## config.mk

```make
export PLATFORM = asap7
export DESIGN_NAME = epl_ecc_decoder
export DESIGN_NICKNAME = d
export VERILOG_FILES = /design/src/rtl/epl_ecc_pkg.sv /design/src/rtl/epl_ecc_syndrome.sv /design/src/rtl/epl_ecc_decoder.sv
export SDC_FILE = /design/constraint.sdc
export NUM_CORES = 1
export LEC_CHECK = 0
export ABC_AREA = 1
export BUFFER_PORTS_ARGS = -buffer_cell BUFx2_ASAP7_75t_R
export CORE_MARGIN = 2.5
export CORE_UTILIZATION = 56
export CORNER = BC
export CTS_CLUSTER_SIZE = 12
export DETAILED_ROUTE_END_ITERATION = 16
export PLACE_DENSITY = 0.9
export SLEW_MARGIN = 20
export SYNTH_ARGS = -nofsm -noshare
export SYNTH_HDL_FRONTEND = slang
export SYNTH_SLANG_ARGS = --single-unit
```

## constraint.sdc

```tcl
# times in ps, capacitances in fF
create_clock -name pCLK_i -period 205 [get_ports pCLK_i]
set_clock_uncertainty 15 [all_clocks]
set_input_delay 10.25 -clock pCLK_i [delete_from_list [all_inputs] [get_ports pCLK_i]]
set_output_delay 10.25 -clock pCLK_i [all_outputs]
set_load 0.5 [all_outputs]
```

## src/rtl/epl_ecc_pkg.sv

```systemverilog
// Shared constants for the EPL Hamming(7,4) inverted-parity code.
// The encoder and decoder both import this package so they agree on the bit layout.
package epl_ecc_pkg;

  localparam int CW_W  = 7;
  localparam int DW_W  = 4;
  localparam int SYN_W = 3;

  // Codeword bit positions, layout {d3,d2,d1,p4,d0,p2,p1}
  localparam int BIT_P1 = 0;
  localparam int BIT_P2 = 1;
  localparam int BIT_D0 = 2;
  localparam int BIT_P4 = 3;
  localparam int BIT_D1 = 4;
  localparam int BIT_D2 = 5;
  localparam int BIT_D3 = 6;

  localparam logic PARITY_INV = 1'b1;

  typedef struct packed {
    logic             valid;
    logic [CW_W-1:0]  cw;
    logic [SYN_W-1:0] syn;
    logic [CW_W-1:0]  mask;
  } stage1_t;

  function automatic logic [DW_W-1:0] extract_data(input logic [CW_W-1:0] cw);
    return {cw[BIT_D3], cw[BIT_D2], cw[BIT_D1], cw[BIT_D0]};
  endfunction

endpackage

```

## src/rtl/epl_ecc_syndrome.sv

```systemverilog
// Combinational syndrome and single-bit correction mask for one codeword.
// A non-zero syndrome is the 1-based position of the bit to flip.
module epl_ecc_syndrome
  import epl_ecc_pkg::*;
(
  input  logic [CW_W-1:0]  codeword_i,
  output logic [SYN_W-1:0] syndrome_o,
  output logic [CW_W-1:0]  mask_o
);

  logic s1, s2, s4;

  assign s1 = codeword_i[BIT_P1] ^ codeword_i[BIT_D0] ^ codeword_i[BIT_D1]
            ^ codeword_i[BIT_D3] ^ PARITY_INV;
  assign s2 = codeword_i[BIT_P2] ^ codeword_i[BIT_D0] ^ codeword_i[BIT_D2]
            ^ codeword_i[BIT_D3] ^ PARITY_INV;
  assign s4 = codeword_i[BIT_P4] ^ codeword_i[BIT_D1] ^ codeword_i[BIT_D2]
            ^ codeword_i[BIT_D3] ^ PARITY_INV;

  assign syndrome_o = {s4, s2, s1};

  always_comb begin
    // NOTE: default first so every path assigns mask_o and no latch is inferred.
    mask_o = '0;
    if (syndrome_o != '0) begin
      mask_o = CW_W'(1) << (syndrome_o - SYN_W'(1));
    end
  end

endmodule

```

## src/rtl/epl_ecc_decoder.sv

```systemverilog
// EPL Hamming(7,4) read-path decoder: 2-stage pipeline with single-bit correction,
// sticky error flag and saturating corrected-word counter.
module epl_ecc_decoder
  import epl_ecc_pkg::*;
#(
  parameter int CNT_W = 8
) (
  input  logic              pCLK_i,
  input  logic              nRST_i,
  input  logic              pREAD_i,
  input  logic [CW_W-1:0]   pCODEWORD_i,
  input  logic              pCLR_i,
  output logic [DW_W-1:0]   pDATA_o,
  output logic              pVALID_o,
  output logic [SYN_W-1:0]  pSYNDROME_o,
  output logic              pCORR_o,
  output logic              pSTICKY_o,
  output logic [CNT_W-1:0]  pERRCNT_o
);

  logic [SYN_W-1:0] syn_w;
  logic [CW_W-1:0]  mask_w;

  epl_ecc_syndrome u_syndrome (
    .codeword_i (pCODEWORD_i),
    .syndrome_o (syn_w),
    .mask_o     (mask_w)
  );

  stage1_t          s1_d, s1_q;
  logic [DW_W-1:0]  data_d, data_q;
  logic [SYN_W-1:0] syn_d, syn_q;
  logic             corr_d, corr_q;
  logic             valid_d, valid_q;
  logic             sticky_d, sticky_q;
  logic [CNT_W-1:0] cnt_d, cnt_q;
  logic             hit;

  // Idle cycles clear stage 1 so no stale codeword lingers in the pipeline.
  always_comb begin
    s1_d = '0;
    if (pREAD_i) begin
      s1_d.valid = 1'b1;
      s1_d.cw    = pCODEWORD_i;
      s1_d.syn   = syn_w;
      s1_d.mask  = mask_w;
    end
  end

  always_comb begin
    data_d  = '0;
    syn_d   = '0;
    corr_d  = 1'b0;
    valid_d = s1_q.valid;
    if (s1_q.valid) begin
      data_d = extract_data(s1_q.cw ^ s1_q.mask);
      syn_d  = s1_q.syn;
      corr_d = (s1_q.syn != '0);
    end
  end

  assign hit = s1_q.valid && (s1_q.syn != '0);

  // Clear wins over a correction landing in the same cycle.
  always_comb begin
    cnt_d    = cnt_q;
    sticky_d = sticky_q;
    if (pCLR_i) begin
      cnt_d    = '0;
      sticky_d = 1'b0;
    end else if (hit) begin
      sticky_d = 1'b1;
      if (cnt_q != {CNT_W{1'b1}}) cnt_d = cnt_q + CNT_W'(1);
    end
  end

  // NOTE: state registers use non-blocking assignments so all flops update together.
  always_ff @(posedge pCLK_i or negedge nRST_i) begin
    if (!nRST_i) begin
      s1_q     <= '0;
      data_q   <= '0;
      syn_q    <= '0;
      corr_q   <= 1'b0;
      valid_q  <= 1'b0;
      sticky_q <= 1'b0;
      cnt_q    <= '0;
    end else begin
      s1_q     <= s1_d;
      data_q   <= data_d;
      syn_q    <= syn_d;
      corr_q   <= corr_d;
      valid_q  <= valid_d;
      sticky_q <= sticky_d;
      cnt_q    <= cnt_d;
    end
  end

  assign pDATA_o     = data_q;
  assign pVALID_o    = valid_q;
  assign pSYNDROME_o = syn_q;
  assign pCORR_o     = corr_q;
  assign pSTICKY_o   = sticky_q;
  assign pERRCNT_o   = cnt_q;

endmodule

```

==> summary.txt, run 1 <==
Status
  – Status: completed

STA
  – Fin. max-slew vios: 0
  – FMAX: 5354 MHz
  – Worst setup margin: 18.21 ps
  – Crit share post-route: 91.12%
  – Setup TNS Final: 0 ps
  – Minimum clock period after layout: approximately 190 ps
  – RSZ-0062 raised after global routing: false
  – Slew @ Worst Pin: between 90 and 100 ps
  – Final Hold Fails: 0
  – Max_slew headroom: 69.90%
  – Setup-failing EPs final: 0

Worst hold path
  – HP Start: pCLR_i
  – Worst Hold Class: in2reg

Yosys
  – Asr flop ratio synth: 100.0%
  – Synth Flop Type: DFFASRHQNx1
  – Avg Cell Area, Syn: around 0.16 sq um
  – Most frequent cells after synthesis: DFFASRHQNx1 (30), INVx1 (22), NOR2x1 (15)
  – Mapped Area: 22.00 sq um
  – Count leader, synth: DFFASRHQNx1
  – Combinational family with the most area after synthesis: simple AND/OR/NAND/NOR gates
  – XOR/XNOR share of the synthesized area: 9.476%
  – Register bit count reported by yosys: 30
  – Simple-Gate Fraction of Synth Area: 21.14%
  – Register area share after synthesis: 51.69%
  – Count of cell types in the netlist: 20
  – Synth warn: 1
  – Top-area cell type share of the netlist area: 51.69%
  – Post-synth top area cell: DFFASRHQNx1
  – Synth top area cells: DFFASRHQNx1 (52%), XOR2x2 (6.6%), NOR2x1 (6.0%), AOI21x1 (5.8%), INVx1 (4.4%)
  – Adder-Cell Fraction of Synth Area: 0%
  – Post-Synthesis Cells: roughly 140
  – Complex-gate fraction of the synthesized area: 11.33%

Setup path
  – CP endpoint kind: flop
  – Crit path launch type: flop
  – Reg-to-reg slack, setup: 18 ps
  – Crit path arrival time: 195 ps
  – Reg-to-Reg Start: pERRCNT_o[5]$_DFFE_PN0P_
  – CP max FO: 4
  – CP Class: reg2reg
  – CP startpoint: pERRCNT_o[5]$_DFFE_PN0P_
  – WP data required: 213 ps

Global routing
  – Grt ovf: 0
  – First-pass GRT wire length: 641 um
  – GRT Util Overall: 4.047%
  – Vias in the first global route: 1400
  – Largest net degree at the start of global routing: 31

Finish
  – Final antenna diode count: 0
  – Layout filler cell count: 161
  – Multi-input gate area in the final layout: 9.229 sq um
  – Final nets: 236
  – Area Growth Syn to Fin: 32.08%
  – Storage cell area: between 10 and 15 sq um
  – Share of post-route cells with drive strength above 1: a little over two fifths

CTS
  – # H-tree levels: 2
  – CTS Sinks: 30
  – Clock latency on the worst-skew pair: 37 ps
  – Num CTS Buffers: 5
  – Reg clk slew, reported paths: ~20 ps
  – Post-CTS setup buffer count: 0
  – CTS tree: built
  – Clk Tree Root Cell: BUFx2
  – Clk buf depth: 2

Die
  – Overall die width: 11.27 um
  – Die area: approximately 130 sq um
  – IO Pins: 29
  – Initial Util: about three fifths
  – Die Span Y: 11.27 um
  – Std-Cell Rows: 22
  – CORE AREA: 36.89 sq um

Detailed routing
  – Antenna violation net count after detailed routing: 0
  – DRT Pass-1 Iters: 2
  – Initial DRC Count: 13
  – Routed length per instance: 1.459 um
  – Post-route DRC violation count: 0
  – Drt total wl: 394 um
  – Via/cell ratio: 5.122
  – DR vias: 1383

Placement
  – Dpl ws: approximately 23 ps
  – HPWL Detailed: 307.8 um
  – Gpl congestion: 0.4732
  – PortBufs: 28

Power and ir drop
  – Max VDD drop: 4.753 mV
  – Cell area power density: 16510 nW/um^2
  – Leakage Power: 13.22 nW

Job
  – Max_cap viols: 0
==> registers in the layout, summed over array words and instances (netlist names) <==
signal and cells:
pVALID_o 1, s1_q 11, pSTICKY_o 1, valid_d 1, pDATA_o 4, pCORR_o 1, pSYNDROME_o 3, pERRCNT_o 8
==> final timing paths <==
| check | cells after the start | end |
|---|---|---|
| setup / recovery | 6 | pERRCNT_o[0]$_DFFE_PN0P_ |
| hold / removal | 5 | pERRCNT_o[3]$_DFFE_PN0P_ |
| setup reg to reg | 6 | pERRCNT_o[0]$_DFFE_PN0P_ |
| hold reg to reg | 1 | pSYNDROME_o[1]$_DFF_PN0_ |
| max in group asynchronous | 4 | pDATA_o[3]$_DFF_PN0_ |
| min in group asynchronous | 4 | pSYNDROME_o[0]$_DFF_PN0_ |
==> placed cells by master (no fill, tap or decap) <==
| cell type | Yosys | layout |
|---|---|---|
| OA21x2 | 5 | 5 |
| AND2x2 | 9 | 9 |
| BUFx8 | 0 | 3 |
| AND4x1 | 3 | 3 |
| AOI21x1 | 11 | 11 |
| NAND2x1 | 9 | 9 |
| XNOR2x2 | 4 | 4 |
| DFFASRHQNx1 | 30 | 30 |
| OR3x1 | 1 | 1 |
| NAND2x2 | 1 | 1 |
| NOR3x1 | 1 | 1 |
| NOR2x2 | 4 | 4 |
| BUFx3 | 0 | 1 |
| NOR2x1 | 15 | 15 |
| INVx2 | 1 | 1 |
| BUFx2 | 1 | 58 |
| OAI21x1 | 6 | 6 |
| INVx1 | 22 | 22 |
| TIEHIx1 | 1 | 30 |
| XOR2x2 | 9 | 9 |
| NAND3x1 | 3 | 3 |
==> cell families after synthesis <==
group / Yosys count
xor gates and xnor gates: 13
buffers and inverters: 25
other: 1
DFF: 30
AOI/OAI and AO/OA: 22
and+or+nand+nor: 46
==> worst max-delay path: stages, from the launching register on <==
cell and delay, ps:
DFFASRHQNx1 57, NOR2x1 19, NAND2x1 19, NOR2x1 22, NOR2x2 18, NOR2x1 11
NOR2x1 9
==> where the power goes <==
part           internal (mW)  switching (mW)
clock network         0.0979          0.0716
logic                 0.0602          0.0639
registers              0.171          0.0156
total                  0.329           0.151
==> layer usage <==
| metal | part of all wire, % | GRT usage (%) | routed length (um) |
|---|---|---|---|
| M2 | 31 | 6.947 | 124 |
| M5 | 4.6 | 1.936 | 18 |
| M7 | 0 | 0 | 0 |
| M4 | 11 | 2.441 | 45 |
| M6 | 0 | 0 | 0 |
| M3 | 52 | 8.443 | 206 |
==> repair_timing <==
item                                   in CTS  in global routing
hold buffers                               25                  0
endpoints found under the hold margin      51                  0
gates resized for setup                     0                  0
==> stage by stage <==
stage,hold slack [ps],power (mW),util (%),instances,area (sq um)
floorplan,-21.65,0.2766,-,166,23.27
global route,2.650,0.4948,78.77,270,29.06
global placement,4.862,0.3025,71.42,237,26.35
CTS,2.466,0.4818,78.77,270,29.06
finish,3.414,0.4799,78.77,270,29.06
detailed placement,4.981,0.3051,71.42,237,26.35
==> layout make-up <==
cell class              count  area share, %
clock buffers               8          3.061
inverters                  23          3.512
multi-input cells          81          31.76
flip-flops and latches     30          39.14
well taps                  44          4.415
tie cells                  30          4.516
repair buffers             54          13.60
Power figures use the tool's default switching activity.
==> inputs of run 2 (changes only) <==
==> constraint.sdc (replaced) <==
# times in ps, capacitances in fF
create_clock -name pCLK_i -period 205 [get_ports pCLK_i]
set_clock_uncertainty 15 [all_clocks]
set_input_delay 20.5 -clock pCLK_i [delete_from_list [all_inputs] [get_ports pCLK_i]]
set_output_delay 20.5 -clock pCLK_i [all_outputs]
set_load 0.5 [all_outputs]
==> run 2 against run 1 <==
  * Worst setup slack better by 0.083 ps
  * Flip-flop and latch count is the same
  * Clock power barely moved
  * Fmax hardly changed
  * Global-route usage fell by 0.13 points
  * Sequential power is essentially flat
  * Highest routed layer unchanged
==> summary.txt, run 2 (same netlist as run 1, synthesis figures left out) <==
Power and ir drop
  – Cell area power density: 16680 nW/um^2
  – Leakage Power: 12.93 nW
  – Max VDD drop: 4.735 mV

Detailed routing
  – DR vias: 1341
  – Drt total wl: 380 um
  – Max Used Layer: M5
  – DRT Pass-1 Iters: 2
  – Routed length on M4: approximately 43 um
  – Initial DRC Count: 10
  – Post-route DRC violation count: 0
  – Routed length per instance: 1.439 um
  – M3 wire length: 192 um
  – Via/cell ratio: 5.080
  – Antenna violation net count after detailed routing: 0
  – M2 wire length: between 100 and 150 um

STA
  – Setup-failing EPs final: 0
  – Minimum clock period after layout: approximately 190 ps
  – Final Hold Fails: 0
  – Setup TNS Final: 0 ps
  – Max_slew headroom: 70.01%
  – RSZ-0062 raised after global routing: false
  – Crit share post-route: between 90% and 100%
  – FMAX: 5356 MHz
  – Slew @ Worst Pin: 95.98 ps
  – Fin. max-slew vios: 0

Die
  – Die Span Y: 11.27 um
  – IO Pins: 29
  – Overall die width: 11.27 um
  – CORE AREA: 36.89 sq um
  – Die area: 127.0 sq um
  – Std-Cell Rows: 22
  – Initial Util: between 50% and 60%

Setup path
  – Family with the most delay on the worst path: simple AND/OR/NAND/NOR gates
  – Crit path launch type: flop
  – CP endpoint kind: flop
  – CP max stage cell: DFFASRHQNx1
  – Crit path arrival time: 195 ps
  – CP max FO: 4
  – Reg-to-reg slack, setup: 18 ps
  – CP startpoint: pERRCNT_o[5]$_DFFE_PN0P_
  – Top cell by count, worst path: NOR2x1
  – Crit path buf inv count: 0
  – WP data required: 213 ps
  – Reg-to-Reg Start: pERRCNT_o[5]$_DFFE_PN0P_
  – CP peak stage delay: around 57 ps
  – CP Class: reg2reg
  – Critical-path cell list: NOR2x1 > NAND2x1 > NOR2x1 > NOR2x2 > NOR2x1 > NOR2x1

CTS
  – Clk Tree Root Cell: BUFx2
  – CTS Hold Buffers Added: 19
  – CTS Sinks: 30
  – Post-CTS setup buffer count: 0
  – # H-tree levels: 2
  – Num CTS Buffers: 5
  – Reg clk slew, reported paths: between 15 and 20 ps
  – Clock latency on the worst-skew pair: 36 ps
  – Clk buf depth: 2
  – Cts repair resizes: 0
  – CTS tree: built

Placement
  – Placed Instance Area: between 20 and 30 sq um
  – Gpl congestion: approximately 0.47
  – PortBufs: 28
  – HPWL Detailed: 307.8 um

Finish
  – Largest register FFs: 11
  – Final antenna diode count: 0
  – Final instance area: approximately 29 sq um
  – Commonest non-fill, non-tap cell in the layout: BUFx2
  – Most frequent cells in the layout: BUFx2 (52), DFFASRHQNx1 (30), TIEHIx1 (30)
  – Area Growth Syn to Fin: 30.09%
  – Final nets: 230
  – Most flops, register: s1_q
  – Layout filler cell count: ~160
  – Share of post-route cells with drive strength above 1: roughly 40%

Worst hold path
  – HP Start: pCLR_i
  – Worst Hold Class: in2reg

Status
  – Status: completed

Global routing
  – Largest net degree at the start of global routing: 31
  – Vias in the first global route: 1359
  – First-pass GRT wire length: 620 um
  – Grt ovf: 0
  – GRT Util Overall: 3.914%

Job
  – Max_cap viols: 0
run 2: cell type report:
type / count / area [sq um] / share of cell area (%)
clock buffers: 8 / 0.8894 / 3.107
inverters: 23 / 1.021 / 3.566
multi-input cells: 81 / 9.229 / 32.25
flip-flops and latches: 30 / 11.37 / 39.74
well taps: 44 / 1.283 / 4.483
tie cells: 30 / 1.312 / 4.585
repair buffers: 48 / 3.514 / 12.28
run 2: worst paths after layout:
check	end	cells past startpoint
max	pERRCNT_o[0]$_DFFE_PN0P_	6
min	pERRCNT_o[7]$_DFFE_PN0P_	4
max reg2reg	pERRCNT_o[0]$_DFFE_PN0P_	6
min reg2reg	pSYNDROME_o[1]$_DFF_PN0_	1
max in group asynchronous	pDATA_o[3]$_DFF_PN0_	3
min in group asynchronous	pSYNDROME_o[0]$_DFF_PN0_	3
run 2: power by group:
part / total (mW) / switching (mW) / internal (mW) / leakage, nW
combinational: 0.122 / 0.0632 / 0.0586 / 9.05
sequential: 0.186 / 0.0156 / 0.171 / 3.21
clock: 0.169 / 0.0713 / 0.0979 / 0.674
run 2: tightest hold or removal path: stages:
cell	delay [ps]
BUFx2	10
BUFx2	15
BUFx2	16
AOI21x1	6
run 2: metal layers:
metal / global-route usage [%] / vias to the layer above
M3: 7.883 / 65
M6: 0 / 0
M7: 0 / -
M1: - / 551
M2: 6.862 / 707
M4: 2.344 / 18
M5: 2.100 / 0
run 2: per-stage QoR:
stage / setup slack, ps / power [mW] / utilization (%) / hold slack, ps / instances
detailed placement: 23.49 / 0.3051 / 71.42 / 15.23 / 237
global placement: 31.85 / 0.3025 / 71.42 / 15.11 / 237
floorplan: 35.32 / 0.2766 / - / -11.40 / 166
global route: 14.47 / 0.4925 / 77.59 / 0.9797 / 264
CTS: 19.61 / 0.4797 / 77.59 / 1.185 / 264
finish: 18.29 / 0.4774 / 77.59 / 1.687 / 264
==> inputs of run 3 (changes only) <==
- CORE_UTILIZATION: 56 -> 57
- SYNTH_HIERARCHICAL: unset -> 1
- SYNTH_MINIMUM_KEEP_SIZE: unset -> 0
==> run 3 against run 2 <==
  * Sequential share of layout area fell by 2.4 points
  * Count of clock-buffer cells in the layout did not move
  * Clock power shrank 2%
  * Flip-flop and latch count stayed put
  * First-iteration DRC count rose to 3.9 times the previous value
  * Synthesized cell count is 12% higher
  * Critical path depth stayed put
  * Area after synthesis up 11%
  * Sequential power rose by 5%
  * Power increased by 7.3%
  * Critical endpoint is now pERRCNT_o[1]$_DFFE_PN0P_
  * Largest power group unchanged
==> summary.txt, run 3 <==
Worst hold path
  – WHS Path Cells: 3
  – HP Start: pREAD_i
  – Worst Hold Path EP: s1_q[16]$_DFF_PN0_
  – Worst Hold Class: in2reg

Placement
  – PortBufs: 28
  – HPWL Detailed: approximately 300 um
  – Placed Instance Area: 28.61 sq um
  – Gpl congestion: 0.4914
  – Placed cells: 254

Power and ir drop
  – Combinational share of power: 29.6%
  – Sw Ratio: around a third
  – Cell Int Power: 345.4 uW
  – Cell area power density: between 15000 and 20000 nW/um^2
  – Clock power frac: between 30% and 40%
  – Seq pwr share: a little under two fifths
  – Max VDD drop: 5.102 mV
  – Net load switching power: roughly 170 uW
  – Leakage Power: between 10 and 15 nW

Die
  – Die area: between 100 and 150 sq um
  – CORE AREA: between 40 and 50 sq um
  – IO Pins: 29
  – Initial Util: between 60 and 70%
  – Std-Cell Rows: 23
  – Die Span Y: 11.53 um
  – Overall die width: 11.53 um

Detailed routing
  – DR vias: 1378
  – Via/cell ratio: 4.993
  – Drt total wl: 373 um
  – Routed length per instance: 1.351 um
  – DRT Pass-1 Iters: 2
  – Post-route DRC violation count: 0
  – Initial DRC Count: 39
  – Antenna violation net count after detailed routing: 0

STA
  – Setup-failing EPs final: 0
  – Slew @ Worst Pin: 92.84 ps
  – RSZ-0062 raised after global routing: false
  – Minimum clock period after layout: 186.5 ps
  – Final Hold Fails: 0
  – Fin. max-slew vios: 0
  – Max_slew headroom: roughly 70%
  – Setup TNS Final: 0 ps
  – FMAX: 5361 MHz
  – Crit share post-route: between 90% and 100%

Global routing
  – Vias in the first global route: around 1400
  – GRT Util Overall: 3.798%
  – Largest net degree at the start of global routing: 31
  – First-pass GRT wire length: about 660 um
  – Grt ovf: 0

CTS
  – Clk buf depth: 2
  – CTS tree: built
  – Clock latency on the worst-skew pair: 36 ps
  – Num CTS Buffers: 5
  – CTS Sinks: 30
  – Clk Tree Root Cell: BUFx2
  – # H-tree levels: 2
  – Reg clk slew, reported paths: ~20 ps
  – Post-CTS setup buffer count: 0

Finish
  – Final antenna diode count: 0
  – Largest register FFs: 11
  – Area Growth Syn to Fin: 25.30%
  – Multi-input gate area in the final layout: 10.99 sq um
  – Final nets: 240
  – Final instance area: 30.47 sq um
  – Most frequent cells in the layout: BUFx2 (48), DFFASRHQNx1 (30), TIEHIx1 (30)
  – Share of post-route cells with drive strength above 1: 41.74%
  – Storage cell area: 11.37 sq um
  – Final Instance Count excl. Fillers: between 200 and 300
  – Most flops, register: s1_q
  – Commonest non-fill, non-tap cell in the layout: BUFx2
  – Layout filler cell count: between 150 and 200

Setup path
  – Family with the most delay on the worst path: simple AND/OR/NAND/NOR gates
  – Critical-path cell list: NOR2x2 > NAND2x1 > NOR2x2 > NOR2x2 > NAND2x1 > AOI21x1
  – CP max stage cell: DFFASRHQNx1
  – Top cell by count, worst path: NOR2x2
  – CP max FO: 5
  – WP data required: 215 ps
  – Reg-to-reg slack, setup: 18 ps
  – Reg-to-Reg Start: pERRCNT_o[4]$_DFFE_PN0P_
  – Worst r2r dst: pERRCNT_o[1]$_DFFE_PN0P_
  – Crit path launch type: flop
  – Crit path buf inv count: 0
  – CP endpoint kind: flop
  – Reg2reg path depth: 6
  – Crit path arrival time: 196 ps
  – CP Class: reg2reg
  – CP peak stage delay: 58 ps

Yosys
  – Post-Synthesis Cells: 154
  – Avg Cell Area, Syn: 0.1579 sq um
  – Synth warn: 33
  – Mapped Area: 24.32 sq um

Job
  – Max_cap viols: 0

Status
  – Status: completed
## run 3: cell count changes in the layout (fill, tap and decap cells not counted), sizes merged, moves of 3 or more
cell   previous run  this run
AND4              3         0
AND2              9        13
NOR3              1         5
NAND2            10        13
OAI21             6         9
XOR2              9        13
NOR2             19        12
## run 3: final cells by class
cell class	count	area share, %
multi-input cells	91	36.08
well taps	46	4.402
clock buffers	8	2.775
flip-flops and latches	30	37.32
tie cells	30	4.306
repair buffers	47	11.48
inverters	24	3.636
## run 3: worst reg2reg max path, stage delays in order, from the launching register on
cell and delay (ps):
DFFASRHQNx1 58, NOR2x2 21, NAND2x1 23, NOR2x2 21, NOR2x2 17, NAND2x1 10
AOI21x1 10
## run 3: timing repair
action | in CTS | in global routing
hold buffers | 14 | 0
hold endpoints to repair | 46 | 0
resized for setup | 0 | 0
setup endpoints to repair | 0 | 0
## run 3: metrics by stage
stage | hold slack (ps) | util (%) | power (mW) | setup slack [ps]
2_1_floorplan | -11.40 | - | 0.3197 | 22.12
3_3_place_gp | 16.63 | 71.09 | 0.3457 | 25.08
3_5_place_dp | 16.61 | 71.09 | 0.3478 | 20.46
4_1_cts | 1.824 | 75.72 | 0.5160 | 18.91
5_1_grt | 2.591 | 75.72 | 0.5318 | 10.16
6_report | 2.519 | 75.72 | 0.5124 | 18.47
## run 3: metal layers
layer	routed length, um	GRT usage [%]
M2	135	7.486
M3	183	7.259
M4	38	1.873
M5	16	2.033
M6	0	0
M7	0	0
## run 3: worst max-delay path by stage
stage,cells past startpoint,start,slack (ps),endpoint
finish,6,pERRCNT_o[4]$_DFFE_PN0P_,18,pERRCNT_o[1]$_DFFE_PN0P_
detailed placement,6,pERRCNT_o[4]$_DFFE_PN0P_,20,pERRCNT_o[1]$_DFFE_PN0P_
global placement,6,pERRCNT_o[4]$_DFFE_PN0P_,25,pERRCNT_o[2]$_DFFE_PN0P_
global route,6,pERRCNT_o[4]$_DFFE_PN0P_,10,pERRCNT_o[4]$_DFFE_PN0P_
floorplan,6,pERRCNT_o[0]$_DFFE_PN0P_,22,pERRCNT_o[6]$_DFFE_PN0P_
CTS,6,pERRCNT_o[4]$_DFFE_PN0P_,19,pERRCNT_o[4]$_DFFE_PN0P_
## run 3: power by group through the flow
stage / Sequential (mW) / Clock, mW / Combinational (mW)
after floorplan: 0.198 / 0 / 0.122
after global placement: 0.200 / 0 / 0.146
after detailed placement: 0.200 / 0 / 0.147
after CTS: 0.196 / 0.167 / 0.153
after global routing: 0.197 / 0.174 / 0.161
final: 0.195 / 0.165 / 0.152
